===== src/rtl/display_pkg.sv =====
// Shared definitions for the seven-segment display reader: digit codes, segment table,
// FSM encoding and the two-digit temperature helper.
package display_pkg;

    localparam logic [3:0] BLANK  = 4'hF;
    localparam logic [3:0] ILEGAL = 4'hE;

    typedef enum logic [1:0] {
        StEspera,
        StEstabilizando,
        StCapturado
    } estado_t;

    // Lit segments {a,b,c,d,e,f,g} for digits 9 (first entry) down to 0 (last entry).
    localparam logic [9:0][6:0] SEG_TABLE = {
        7'b1111011, 7'b1111111, 7'b1110000, 7'b1011111, 7'b1011011,
        7'b0110011, 7'b1111001, 7'b1101101, 7'b0110000, 7'b1111110
    };

    // Blank tens count as zero, but only when the units digit is a real number.
    function automatic logic [6:0] calc_temp(logic [3:0] d1, logic [3:0] d0);
        if (d0 > 4'd9) return 7'd0;
        if (d1 == BLANK) return {3'b000, d0};
        if (d1 > 4'd9) return 7'd0;
        return 7'(d1) * 7'd10 + 7'(d0);
    endfunction

endpackage


===== src/rtl/seg_a_bcd.sv =====
// Combinational decoder from lit segments {a..g} to a digit code, blank or illegal.
module seg_a_bcd
    import display_pkg::*;
(
    input  logic [6:0] seg_i,
    output logic [3:0] code_o,
    output logic       illegal_o
);

    always_comb begin
        code_o    = ILEGAL;
        illegal_o = 1'b1;
        if (seg_i == 7'd0) begin
            code_o    = BLANK;
            illegal_o = 1'b0;
        end else begin
            for (int i = 0; i < 10; i++) begin
                if (seg_i == SEG_TABLE[i]) begin
                    code_o    = 4'(i);
                    illegal_o = 1'b0;
                end
            end
        end
    end

endmodule


===== src/rtl/display_reader.sv =====
// Reads a multiplexed 4-digit seven-segment display back into digit codes, assembling
// complete frames, flagging illegal patterns and detecting loss of scan activity.
module display_reader
    import display_pkg::*;
#(
    parameter int unsigned ESTABLE = 4,
    parameter int unsigned TIMEOUT = 65535
) (
    input  logic        clk,
    input  logic        reset,
    input  logic [3:0]  anodos,
    input  logic [7:0]  catodos,
    output logic [15:0] digitos,
    output logic [6:0]  temp_leida,
    output logic        frame_listo,
    output logic        error_seg,
    output logic        sin_senal
);

    localparam int unsigned CntW = $clog2(ESTABLE + 1);
    localparam int unsigned ToW  = $clog2(TIMEOUT + 1);

    estado_t         state_q, state_d;
    logic [CntW-1:0] cnt_q, cnt_d;
    logic [10:0]     muestra, prev_q;
    logic            valid, go, capture;
    logic [1:0]      sel;
    logic [6:0]      seg_on;
    logic [3:0]      code;
    logic            illegal;
    logic [3:0]      seen_q;
    logic            err_q;
    logic [3:0][3:0] shadow_q;
    logic [ToW-1:0]  to_q;
    logic [15:0]     digitos_q;
    logic [6:0]      temp_q;
    logic            frame_q, error_q, sin_q;
    logic            unused_dp;

    assign muestra   = {anodos, catodos[7:1]};
    assign seg_on    = ~catodos[7:1];
    assign unused_dp = catodos[0];

    always_comb begin
        valid = 1'b1;
        sel   = 2'd0;
        case (anodos)
            4'b1110: sel = 2'd0;
            4'b1101: sel = 2'd1;
            4'b1011: sel = 2'd2;
            4'b0111: sel = 2'd3;
            default: valid = 1'b0;
        endcase
    end

    seg_a_bcd u_dec (
        .seg_i    (seg_on),
        .code_o   (code),
        .illegal_o(illegal)
    );

    always_comb begin
        state_d = state_q;
        cnt_d   = cnt_q;
        go      = 1'b0;
        capture = 1'b0;
        case (state_q)
            StEspera: go = valid;
            StEstabilizando: begin
                if (!valid) begin
                    state_d = StEspera;
                end else if (muestra == prev_q) begin
                    cnt_d = cnt_q + CntW'(1);
                end else begin
                    go = 1'b1;
                end
            end
            StCapturado: begin
                if (muestra != prev_q) begin
                    go = valid;
                    if (!valid) state_d = StEspera;
                end
            end
            default: state_d = StEspera;
        endcase
        if (!valid) cnt_d = '0;
        if (go) begin
            state_d = StEstabilizando;
            cnt_d   = CntW'(1);
        end
        if (state_d == StEstabilizando && cnt_d == CntW'(ESTABLE)) begin
            capture = 1'b1;
            state_d = StCapturado;
        end
    end

    always_ff @(posedge clk or posedge reset) begin
        if (reset) begin
            state_q   <= StEspera;
            cnt_q     <= '0;
            prev_q    <= '0;
            seen_q    <= 4'b0000;
            err_q     <= 1'b0;
            shadow_q  <= {4{BLANK}};
            to_q      <= '0;
            digitos_q <= 16'hFFFF;
            temp_q    <= 7'd0;
            frame_q   <= 1'b0;
            error_q   <= 1'b0;
            sin_q     <= 1'b0;
        end else begin
            state_q <= state_d;
            cnt_q   <= cnt_d;
            prev_q  <= muestra;
            if (capture) shadow_q[sel] <= code;
            // Frame copy reads the old shadows; a same-cycle capture opens the next frame.
            if (seen_q == 4'hF) begin
                digitos_q <= shadow_q;
                temp_q    <= calc_temp(shadow_q[1], shadow_q[0]);
                error_q   <= err_q;
                frame_q   <= 1'b1;
                seen_q    <= capture ? (4'b0001 << sel) : 4'b0000;
                err_q     <= capture & illegal;
            end else begin
                frame_q <= 1'b0;
                if (capture) begin
                    seen_q[sel] <= 1'b1;
                    err_q       <= err_q | illegal;
                end
            end
            if (capture) begin
                to_q  <= '0;
                sin_q <= 1'b0;
            end else if (to_q != ToW'(TIMEOUT)) begin
                to_q <= to_q + ToW'(1);
                if (to_q == ToW'(TIMEOUT - 1)) sin_q <= 1'b1;
            end
        end
    end

    assign digitos     = digitos_q;
    assign temp_leida  = temp_q;
    assign frame_listo = frame_q;
    assign error_seg   = error_q;
    assign sin_senal   = sin_q;

endmodule

===== config.mk =====
export PLATFORM = ihp-sg13g2
export DESIGN_NAME = display_reader
export DESIGN_NICKNAME = d
export VERILOG_FILES = /design/src/rtl/display_pkg.sv /design/src/rtl/seg_a_bcd.sv /design/src/rtl/display_reader.sv
export SDC_FILE = /design/constraint.sdc
export NUM_CORES = 1
export LEC_CHECK = 0
export BUFFER_PORTS_ARGS = -buffer_cell sg13g2_buf_2
export CAP_MARGIN = 30
export CORE_MARGIN = 24
export CORE_UTILIZATION = 55
export DETAILED_ROUTE_END_ITERATION = 10
export PLACE_DENSITY = 0.77
export SLEW_MARGIN = 20
export SYNTH_ARGS = -nofsm -noshare
export SYNTH_HDL_FRONTEND = slang
export SYNTH_SLANG_ARGS = --single-unit

===== constraint.sdc =====
create_clock -name clk -period 5.05 [get_ports clk]
set_input_delay 1.01 -clock clk [delete_from_list [all_inputs] [get_ports clk]]
set_output_delay 1.01 -clock clk [all_outputs]
set_load 0.02 [all_outputs]

# Word level (Yosys, flattened, before mapping)
# Cells that the tools add are included.
[totals]
memories = 0
word_cells = 130
input_bits = 14
ramBits = 0
reg_bits = 79
mem_bits_ro = 0
output_inout_bits = 26
latch_bits = 0
[classes]
n_addsub = 3
eq_ne = 24
div_mod_pow = 0
reduce_logical = 9
magnitude_cmp = 4
mux = 69
shifts = 1
n_bitwise = 4
multipliers = 1
[op_table]
columns = ["op", "n"]
rows = [
  ["4-bit 2-to-1 mux", 15],
  ["7-bit equality test, second input constant", 8],
  ["7-bit 2-to-1 mux", 6],
  ["1-bit 2-to-1 mux", 32],
  ["16-bit 2-to-1 mux", 2],
  ["4-bit equality test, second input constant", 5],
  ["16-bit by 1-bit adder with 16-bit output, second input constant", 1],
  ["16-bit bitwise mux", 1],
  ["16-bit equality test, second input constant", 1],
  ["16-bit != test, second input constant", 1],
  ["7-bit by 6-bit equality test with 1-bit output, second input constant", 2],
  ["3-bit 2-to-1 mux", 4],
  ["2-bit case mux with 3 select lines", 2],
  ["11-bit equality test", 1],
  ["11-bit != test", 1],
  ["4-bit demux with 2-bit select", 1],
  ["4-bit > comparator, second input constant", 2],
  ["2-bit 2-to-1 mux", 4],
  ["7-bit by 4-bit adder with 7-bit output", 1],
  ["7-bit logical NOT", 1],
  ["7-bit inverter", 1],
  ["4-bit by 3-bit multiplier with 6-bit output, second input constant", 1],
  ["2-bit nonzero test", 3],
  ["2-bit by 1-bit equality test with 1-bit output, second input constant", 2],
  ["other kinds (16)", 17],
]

# Depth between registers and ports, before layout
# Gate-level depths: netlist (run 1).
[logic_depth]
ltp_word = 16
depth_mapped = 10
depth_no_buf = 7

# Cells and area by module
# From an unflattened synthesis (run 1), not the netlist that was laid out.
[unflattened]
cells_unflattened = 449
area_unflattened_um2 = 7502.3
[modules_own_cells]
columns = ["module", "cells_each", "area_each_um2", "seq_area_each_um2", "n_inst"]
rows = [
  ["display_reader", 408, 7103.2, 3870.1, 1],
  ["seg_a_bcd", 41, 399.1, 0.0, 1],
]

# Least setup slack after synthesis (run 1)
# Ideal clock, no wire load.
[synth_timing]
path_type = "in2reg"
start = "input catodos[2]"
end = "register shadow_q[12] (netlist name)"
setup_slack_ns = 2.497
required_ns = 4.932
cell_stages = 10
t_arrival_ns = 2.435
path_buffers = 3
setup_ns = 0.118
path_cell_list = "buf_8 > xnor2_1 > nand4_1 > nor3_1 > mux2_1 > a221oi_1 > buf_2 > nand4_1 > buf_4 > mux2_1"
[synth_via]
elab_chain_cells = 13
word_cells_on_any_way = 39
cone_classes = "eq/ne (13); mux (23); bitwise (1); reduce/logical (2)"
[synth_rtl]
columns = ["element", "line", "text"]
rows = [
  ["start, declared", "display_reader.sv:12", "input logic [7:0] catodos,"],
  ["7-bit inverter", "display_reader.sv:41", "assign seg_on = ~catodos[7:1];"],
  ["7-bit by 6-bit equality test with 1-bit output", "seg_a_bcd.sv:18", "if (seg_i == SEG_TABLE[i]) begin"],
  ["4-bit 2-to-1 mux (9 in series)", "seg_a_bcd.sv:18", ""],
  ["4-bit 2-to-1 mux", "seg_a_bcd.sv:13", "if (seg_i == 7'd0) begin"],
  ["16-bit bitwise mux", "display_reader.sv:115", "if (capture) shadow_q[sel] <= code;"],
  ["end signal, assigned", "display_reader.sv:104", "shadow_q <= {4{BLANK}};"],
  ["end signal, assigned by index", "display_reader.sv:115", ""],
  ["end, declared", "display_reader.sv:33", "logic [3:0][3:0] shadow_q;"],
]
# Parallel ways exist; a longest one is shown, timed or not.
# A chain may end at the register's enable or synchronous reset.

# Worst setup path after layout (run 1)
[layout_timing]
start = "input catodos[1]"
end = "register shadow_q[11] (netlist name)"
[layout_via]
elab_chain_cells = 14
word_cells_on_any_way = 41
cone_classes = "eq/ne (14); mux (24); bitwise (1); reduce/logical (2)"
[layout_rtl]
columns = ["element", "line"]
rows = [
  ["7-bit inverter", "display_reader.sv:41"],
  ["7-bit equality test", "seg_a_bcd.sv:18"],
  ["4-bit 2-to-1 mux (10 in series)", "seg_a_bcd.sv:18"],
  ["4-bit 2-to-1 mux", "seg_a_bcd.sv:13"],
  ["16-bit bitwise mux", "display_reader.sv:115"],
]
# Parallel ways exist; a longest one is shown, timed or not.

==> summary.txt, run 1 <==
Synthesis
  • Sequential fraction of the synthesis area: 54.2%
  • Synth Flop Type: dfrbpq_1
  • YS warnings: 1
  • Synth area leader: dfrbpq_1
  • Average cell area after synthesis: 17.2 µm²
  • #FFs+latches synth: 79
  • Mapped Area: 0.00714 mm²
  • Count leader, synth: dfrbpq_1
  • Top cells by count, synth: 79 x dfrbpq_1, 48 x o21ai_1, 41 x nand2_1
  • Largest cells by area after synthesis: dfrbpq_1 54%, o21ai_1 6.1%, mux2_1 5.1%, xnor2_1 4.3%, nand2_1 4.2%
  • Syn Nets: 430
  • Post-synthesis cell count: 416
  • Yosys top cell area share: 54.2%
  • Synth unique cells: 30

CTS
  • Clock slew at reported path FFs: 30 ps
  • Post-CTS setup buffers: 0
  • Post-CTS Hold Buffers: 0
  • Post-CTS sizing: 0
  • Max Buffers Root-to-Sink: 2
  • TritonCTS buffer count: 17
  • CTS sink cnt: 79
  • CTS HTree Levels: 4
  • Clk root buf: buf_4
  • CTS tree: built
  • Worst-skew pair later-pin latency: 330 ps

Critical path
  • Crit path depth: 8
  • CP max stage delay: 450 ps
  • Buf/Inv on CP: 1
  • Crit-path max FO: 8
  • CP required: 5260 ps
  • Worst Setup Path Type: input port to flop
  • Crit-path cells: buf_2 -> xnor2_1 -> nand4_1 -> nor3_1 -> mux2_1 -> a221oi_1 -> nand4_1 -> mux2_1
  • Worst Path Arrival: 3050 ps
  • RR Startpoint: prev_q[0]
  • Startpoint types: input port
  • Setup crit end kind: flop
  • Reg2Reg Depth: 7
  • CP delay by family, top: simple AND/OR/NAND/NOR gates
  • Reg-to-reg critical path endpoint: shadow_q[11]
  • Slowest cell on crit path: nand4_1
  • R2r setup slk: 2850 ps

Routing
  • Drt via density: 6.19
  • Drc violations: 0
  • Initial DRC Count: 168
  • Vias after detailed routing: 3,003
  • Final ANT Viol Nets: 0
  • WL final: 11,000 µm
  • DR pass1 iterations: 4
  • WL/cell: 22.7 µm

STA
  • Final setup vio count: 0
  • Final hold violations: 0
  • Max Clock Skew: 5.13 ps
  • Worst Tran Pin Value: 398 ps
  • Crit path setup slack, layout: 2220 ps
  • RSZ-0062 raised after global routing: false
  • Max Slew Vio Count: 0
  • Fin Setup TNS: 0 ps
  • Min Tclk post-route: 2830 ps
  • Relative slew margins: 84.1%
  • Max-fanout violation count: 1
  • Highest achievable clock rate: 0.353 GHz
  • Final Cycle Share: 56.1%

Global routing
  • Gr ovfl total: 0
  • First-pass GRT wire length: 18,300 µm
  • GRT Overall Usage: 6.00%
  • Largest net degree at the start of global routing: 17
  • Initial antenna violation count: 0
  • Vias in the first global route: 3,121

Pwr
  • VDD IR max: 2.13 mV
  • Pwr Density: 171 mW/mm²
  • LEAKAGE: 324 nW

Placed design
  • Placer Congestion: 0.517
  • Post-place setup slack: 1900 ps
  • Hpwl dp: 8380 µm
  • Port bufs: 38

Job
  • Total of max-cap violations: 0

Floorplanning
  • Tap cells: 0
  • I/O Pins: 40
  • Die Span Y: 162 µm
  • FP Rows: 29
  • Die area: 0.0262 mm²
  • Initial core utilization: 57.3%
  • Core footprint: 0.0125 mm²
  • Die Wd: 162 µm

Status
  • Violated checks: fanout limit
  • Status: finished with violations

Min path
  • Hold path cells: 2
  • Hold Startpoint: temp_leida[0]
  • WHS Endpoint: temp_leida[0]
  • Worst Hold Class: flop to flop

Layout
  • Nets: 500
  • Share of post-route cells with drive strength above 1: 11.5%
  • # diodes: 0
  • Syn-to-layout area delta: 11.1%
through the flow:
| step | util, % | cell area [µm²] | hold WS, ps | instances | power (mW) |
|---|---|---|---|---|---|
| 6_report | 63.6 | 7930 | 281 | 485 | 1.36 |
| 5_1_grt | 63.6 | 7930 | 305 | 485 | 1.40 |
| 3_3_place_gp | 60.4 | 7540 | 272 | 467 | 0.966 |
| 2_1_floorplan | - | 7140 | 262 | 416 | 0.951 |
| 3_5_place_dp | 60.4 | 7540 | 277 | 467 | 0.970 |
| 4_1_cts | 63.6 | 7930 | 286 | 485 | 1.36 |
state kept, by name, summed over array words and instances (netlist names):
signal,count
digitos,16
shadow_q,16
to_q,16
prev_q,11
temp_leida,7
seen_q,4
cnt_q,3
state_q,2
err_q,1
error_seg,1
frame_listo,1
sin_senal,1
report_power, final:
part,switching (mW),internal [mW]
logic,0.0406,0.0335
clock network,0.156,0.239
registers,0.0131,0.875
total,0.210,1.15
layer usage:
metal	vias to the layer above	share of wire [%]	track usage, %	routed length, µm
Metal1	1604	-	-	-
Metal2	1344	53	14.9	5790
Metal3	55	45	9.68	4990
Metal4	0	2.2	0	241
Metal5	-	0	0	0
logic make-up after synthesis:
group                     synth area share, %
and+or+nand+nor                          18.0
buffers and inverters                    5.23
xor gates and xnor gates                 5.89
AOI/OAI and AO/OA                        11.6
muxes                                    5.08
DFF                                      54.2
layout by cell type, fill, tap and decap left out:
cell,n
dfrbpq_1,79
nor3_1,12
a21o_1,7
inv_1,35
a21oi_1,21
nand2_2,1
xnor2_1,21
or2_1,2
and3_1,2
buf_4,1
nand2_1,41
nand3_1,12
or3_1,5
mux2_1,20
xor2_1,8
o21ai_1,48
and2_1,8
nor2_1,31
nor2b_1,10
nand4_1,9
nor4_1,4
nand3b_1,1
buf_1,33
or4_1,1
nand2b_1,7
a221oi_1,2
a22oi_1,8
buf_8,16
and4_1,2
buf_2,38
worst min-delay path, cell delays in order (launching register included):
cell and delay, ps:
dfrbpq_1 180, nand2_1 40, o21ai_1 40
how the worst max path moves through the flow:
| stage | startpoint | end | slack, ps |
|---|---|---|---|
| after floorplan | reset | cnt_q[0] | 2460 |
| after global placement | catodos[1] | shadow_q[11] | 1950 |
| after detailed placement | catodos[1] | shadow_q[10] | 1900 |
| after CTS | catodos[1] | shadow_q[9] | 2240 |
| after global routing | catodos[1] | shadow_q[11] | 2080 |
| final | catodos[1] | shadow_q[11] | 2220 |
layout make-up:
cell class / instances / area [µm²]
repair buffers: 71 / 584
fillers: 640 / 4540
inverters: 34 / 185
multi-input cells: 283 / 2900
clock inverters: 1 / 5.44
clock buffers: 17 / 392
flip-flops and latches: 79 / 3870
Note: power is estimated with default switching activity, not from simulation.
==> inputs of run 2 (changes only) <==
Clock period 5.05 ns to 2.8 ns, I/O delays scaled along.
==> summary.txt, run 2 (synthesis results as in run 1) <==
Floorplanning
  • I/O Pins: 40
  • Die area: 0.0262 mm²
  • FP Rows: 29
  • Tap cells: 0
  • Core footprint: 0.0125 mm²
  • Initial core utilization: 57.3%
  • Die Span Y: 162 µm
  • Die Wd: 162 µm

CTS
  • Post-CTS Hold Buffers: 0
  • Post-CTS setup buffers: 0
  • Clock slew at reported path FFs: 30 ps
  • Worst-skew pair later-pin latency: 330 ps
  • CTS HTree Levels: 4
  • Clk root buf: buf_4
  • Post-CTS sizing: 0
  • CTS tree: built
  • CTS sink cnt: 79
  • Max Buffers Root-to-Sink: 2
  • TritonCTS buffer count: 17

Routing
  • DRT Metal2 WL: 5900 µm
  • DR pass1 iterations: 4
  • Wire length on Metal3: 4840 µm
  • Drc violations: 0
  • WL/cell: 22.3 µm
  • WL Metal4: 132 µm
  • Vias after detailed routing: 2,983
  • Final ANT Viol Nets: 0
  • Drt via density: 6.11
  • WL final: 10,900 µm
  • Initial DRC Count: 140

Pwr
  • Int Pwr: 2.07 mW
  • Psw: 0.376 mW
  • LEAKAGE: 325 nW
  • Switching Share: 15.4%
  • Clk pwr share: 29.1%
  • VDD IR max: 2.86 mV
  • Pwr Density: 307 mW/mm²
  • Comb pwr share: 5.4%
  • Flop pwr share: 65.5%

Critical path
  • Startpoint types: input port
  • Worst Path Arrival: 2350 ps
  • Worst Setup Path Type: input port to flop
  • CP required: 3010 ps
  • Crit-path max FO: 8
  • Setup crit end kind: flop

Layout
  • Most frequent cells in the layout: 79 x dfrbpq_1, 48 x o21ai_1, 41 x nand2_1, 38 x buf_2, 36 x buf_1
  • Syn-to-layout area delta: 11.4%
  • Register area: 0.00387 mm²
  • Multi-input logic area: 0.00290 mm²
  • # diodes: 0
  • Commonest non-fill, non-tap cell in the layout: dfrbpq_1
  • Nets: 503
  • # fillers: 621
  • Share of post-route cells with drive strength above 1: 11.5%

STA
  • Max-fanout violation count: 1
  • Final setup vio count: 0
  • Max Clock Skew: 2.33 ps
  • Final hold violations: 0
  • Relative slew margins: 86.5%
  • Crit path setup slack, layout: 666 ps
  • RSZ-0062 raised after global routing: false
  • Final Cycle Share: 76.2%
  • Worst Tran Pin Value: 339 ps
  • Max Slew Vio Count: 0
  • Fin Setup TNS: 0 ps
  • Highest achievable clock rate: 0.469 GHz
  • Min Tclk post-route: 2130 ps

Job
  • Total of max-cap violations: 0

Status
  • Status: finished with violations
  • Violated checks: fanout limit

Global routing
  • GRT Overall Usage: 5.86%
  • First-pass GRT wire length: 17,800 µm
  • Vias in the first global route: 3,000
  • Largest net degree at the start of global routing: 17
  • Gr ovfl total: 0
  • Initial antenna violation count: 0

Placed design
  • Placer Congestion: 0.515
  • Port bufs: 38
  • Hpwl dp: 8280 µm
  • Post-place setup slack: 333 ps

Min path
  • Worst Hold Class: flop to flop
==> run 2: changes by cell type in the layout (fill, tap and decap cells not counted) <==
| cell | before | now |
|---|---|---|
| buf_1 | 33 | 36 |
==> run 2: final timing paths <==
| check | from | end | slack (ps) | depth (start not counted) |
|---|---|---|---|---|
| worst min-delay path | digitos[7] | digitos[7] | 280 | 2 |
| max in group asynchronous | reset | to_q[11] | 1600 | 5 |
| worst min register to register | digitos[7] | digitos[7] | 280 | 2 |
| min in group asynchronous | reset | prev_q[6] | 530 | 2 |
| worst max register to register | prev_q[3] | shadow_q[0] | 840 | 8 |
| worst max-delay path | catodos[1] | shadow_q[0] | 670 | 9 |
==> run 2: power by group through the flow <==
stage | clock [mW] | combinational (mW) | sequential, mW
2_1_floorplan | 0 | 0.101 | 1.61
3_3_place_gp | 0 | 0.128 | 1.61
3_5_place_dp | 0 | 0.132 | 1.62
4_1_cts | 0.729 | 0.133 | 1.60
5_1_grt | 0.777 | 0.149 | 1.60
6_report | 0.712 | 0.132 | 1.60
==> run 2: metal layers <==
layer | GRT usage (%) | part of all wire [%]
Metal3 | 9.15 | 45
Metal2 | 14.9 | 54
Metal5 | 0 | 0
Metal4 | 0 | 1.2
==> run 2: cell type report <==
| cell class | count | area share [%] |
|---|---|---|
| sequential | 79 | 48.6 |
| multi-input combinational | 283 | 36.4 |
| timing repair buffer | 74 | 7.62 |
| clock buffer | 17 | 4.93 |
| inverter | 34 | 2.33 |
| clock inverter | 1 | 0.0684 |
==> run 2: critical path, cell delays in order <==
cell      delay [ps]
buf_2            100
xnor2_1          110
nand4_1          220
nor3_1           310
mux2_1           240
a221oi_1         260
buf_1            220
nand2_2          150
mux2_1           170
==> run 2: through the flow <==
step	cells	power (mW)	util [%]	cell area, µm²	hold WS, ps
floorplan	416	1.72	-	7140	262
global placement	470	1.74	60.6	7560	273
detailed placement	470	1.75	60.6	7560	276
CTS	488	2.46	63.8	7960	286
global route	488	2.53	63.8	7960	298
finish	488	2.45	63.8	7960	283
==> inputs of run 3 (changes only) <==
Settings changed: ABC_AREA from default to 1.
Clock period 2.8 ns to 2 ns, I/O delays scaled along.
==> summary.txt, run 3 <==
Synthesis
  • Xor and xnor area share after synthesis: 3.95%
  • Post-synthesis cell count: 440
  • Simple-Gate Fraction of Synth Area: 27.8%
  • Yosys top cell area share: 55.4%
  • Top cells by count, synth: 92 x nand2_1, 79 x dfrbpq_1, 54 x inv_1
  • Syn Nets: 454
  • Main combinational cell family by area after synthesis: simple AND/OR/NAND/NOR gates
  • Count leader, synth: nand2_1
  • #FFs+latches synth: 79
  • Largest cells by area after synthesis: dfrbpq_1 55%, nand2_1 9.6%, inv_1 4.2%, o21ai_1 4.2%, nor2_1 3.7%
  • Average cell area after synthesis: 15.9 µm²
  • Synth area leader: dfrbpq_1
  • Synth Flop Type: dfrbpq_1
  • Mux share of post-synthesis cell area: 0.260%
  • Mapped Area: 0.00699 mm²
  • Synth unique cells: 28
  • Area fraction in compound gates after synthesis: 6.44%
  • Sequential fraction of the synthesis area: 55.4%
  • YS warnings: 1

STA
  • Final setup vio count: 0
  • Highest achievable clock rate: 0.594 GHz
  • Relative slew margins: 83.6%
  • Final Cycle Share: 84.2%
  • Max Slew Vio Count: 0
  • RSZ-0062 raised after global routing: false
  • Min Tclk post-route: 1680 ps
  • Worst Tran Pin Value: 412 ps
  • Final hold violations: 0
  • Max-fanout violation count: 1
  • Crit path setup slack, layout: 317 ps
  • Max Clock Skew: 4.32 ps
  • Fin Setup TNS: 0 ps

Floorplanning
  • Die area: 0.0258 mm²
  • Die Wd: 161 µm
  • FP Rows: 29
  • Core footprint: 0.0123 mm²
  • Initial core utilization: 56.7%
  • Tap cells: 0
  • I/O Pins: 40
  • Die Span Y: 161 µm

Routing
  • WL/cell: 20.8 µm
  • DR pass1 iterations: 4
  • DRT Metal2 WL: 6070 µm
  • WL final: 10,800 µm
  • Vias after detailed routing: 3,015
  • Wire length on Metal3: 4680 µm
  • Initial DRC Count: 156
  • Final ANT Viol Nets: 0
  • WL Metal4: 94 µm
  • Drc violations: 0
  • Drt via density: 5.78

Global routing
  • Vias in the first global route: 3,079
  • Initial antenna violation count: 0
  • First-pass GRT wire length: 18,200 µm
  • Gr ovfl total: 0
  • Largest net degree at the start of global routing: 17
  • GRT Overall Usage: 6.09%

Layout
  • # diodes: 0
  • Post-route cell area: 0.00789 mm²
  • # fillers: 630
  • Post-layout util: 64.1%
  • Share of post-route cells with drive strength above 1: 14.2%
  • Register area: 0.00387 mm²
  • Syn-to-layout area delta: 12.9%
  • Commonest non-fill, non-tap cell in the layout: nand2_1
  • Nets: 537
  • Multi-input logic area: 0.00268 mm²
  • Most frequent cells in the layout: 92 x nand2_1, 79 x dfrbpq_1, 55 x inv_1, 41 x buf_2, 36 x nor2_1

Placed design
  • Hpwl dp: 8530 µm
  • Area after DPL: 0.00749 mm²
  • Post-place setup slack: 2.34 ps
  • Port bufs: 38
  • Placer Congestion: 0.507

Job
  • Total of max-cap violations: 0

Critical path
  • Crit path depth: 12
  • Buf/Inv on CP: 2
  • Critical Path Start: prev_q[7]
  • Reg2Reg Depth: 12
  • RR Startpoint: prev_q[7]
  • R2r setup slk: 320 ps
  • CP required: 2210 ps
  • Worst Path Arrival: 1900 ps
  • Startpoint types: flop
  • Crit-path max FO: 8
  • Crit-path cells: xnor2_1 -> nand2_1 -> nor2_2 -> nand3_1 -> nor3_1 -> nand3_1 -> nand2b_1 -> nor2b_2 -> buf_1 -> buf_1 -> nand4_1 -> nand2_1
  • Slowest cell on crit path: dfrbpq_1
  • Critical Path End: shadow_q[4]
  • CP delay by family, top: simple AND/OR/NAND/NOR gates
  • Reg-to-reg critical path endpoint: shadow_q[4]
  • Worst Setup Path Type: flop to flop
  • Setup crit end kind: flop
  • CP max stage delay: 180 ps

Pwr
  • Pwr Total: 3.21 mW
  • Int Pwr: 2.75 mW
  • Psw: 0.457 mW
  • Clk pwr share: 30.9%
  • LEAKAGE: 316 nW
  • Flop pwr share: 66.0%
  • Switching Share: 14.2%
  • VDD IR max: 6.22 mV
  • Pwr Density: 407 mW/mm²
  • Comb pwr share: 3.1%

CTS
  • CTS HTree Levels: 4
  • TritonCTS buffer count: 17
  • CTS sink cnt: 79
  • Worst-skew pair later-pin latency: 330 ps
  • CTS tree: built
  • Post-CTS Hold Buffers: 0
  • Post-CTS setup buffers: 0
  • Clock slew at reported path FFs: 30 ps
  • Post-CTS sizing: 0
  • Clk root buf: buf_4
  • Max Buffers Root-to-Sink: 2

Status
  • Status: finished with violations
  • Violated checks: fanout limit

Min path
  • Worst Hold Class: input port to flop
## run 3: cell count changes after synthesis, sizes merged, moves of 11 or more
cell	delta
nand2	+53
inv	+21
mux2	-19
o21ai	-16
nand4	+13
nor2	+11
## run 3: power groups by stage
stage                     clock network, mW  registers [mW]  logic (mW)
final                                 0.991            2.12      0.0999
after detailed placement                  0            2.14       0.100
after CTS                              1.01            2.12       0.101
after global placement                    0            2.14      0.0964
after global routing                   1.07            2.12       0.112
after floorplan                           0            2.14      0.0673
## run 3: layer usage
| layer | vias to the layer above | track usage (%) | part of all wire (%) |
|---|---|---|---|
| Metal5 | - | 0 | 0 |
| Metal4 | 0 | 0 | 0.87 |
| Metal3 | 26 | 9.24 | 43 |
| Metal2 | 1327 | 15.9 | 56 |
| Metal1 | 1662 | - | - |
## run 3: cells by family after synthesis
kind of cell | after synthesis
flops | 79
mux | 1
compound gates | 49
simple gates | 227
xor+xnor | 19
buf+inv | 65
## run 3: worst min-delay path by stage
stage / from / endpoint / depth (start not counted)
2_1_floorplan: shadow_q[11] / shadow_q[11] / 2
3_3_place_gp: shadow_q[8] / digitos[8] / 2
3_5_place_dp: shadow_q[8] / shadow_q[8] / 2
4_1_cts: catodos[1] / prev_q[0] / 1
5_1_grt: anodos[0] / prev_q[7] / 1
6_report: catodos[1] / prev_q[0] / 1
## run 3: worst reg2reg max path, stage by stage (launching register included)
cell	delay [ps]
dfrbpq_1	180
xnor2_1	90
nand2_1	80
nor2_2	90
nand3_1	130
nor3_1	170
nand3_1	110
nand2b_1	60
nor2b_2	170
buf_1	130
buf_1	160
nand4_1	140
nand2_1	60
## run 3: area by class of cell
cell class                      count  area share [%]
Sequential cell                    79            49.1
Multi-Input combinational cell    296            34.0
Timing Repair Buffer               74            8.05
Clock buffer                       17            4.97
Inverter                           55            3.82
Clock inverter                      1          0.0690
## run 3: metrics by stage
stage                     hold WS, ps  cells
final                             184    522
after global routing              163    522
after CTS                         174    522
after detailed placement          281    504
after global placement            277    504
after floorplan                   266    440
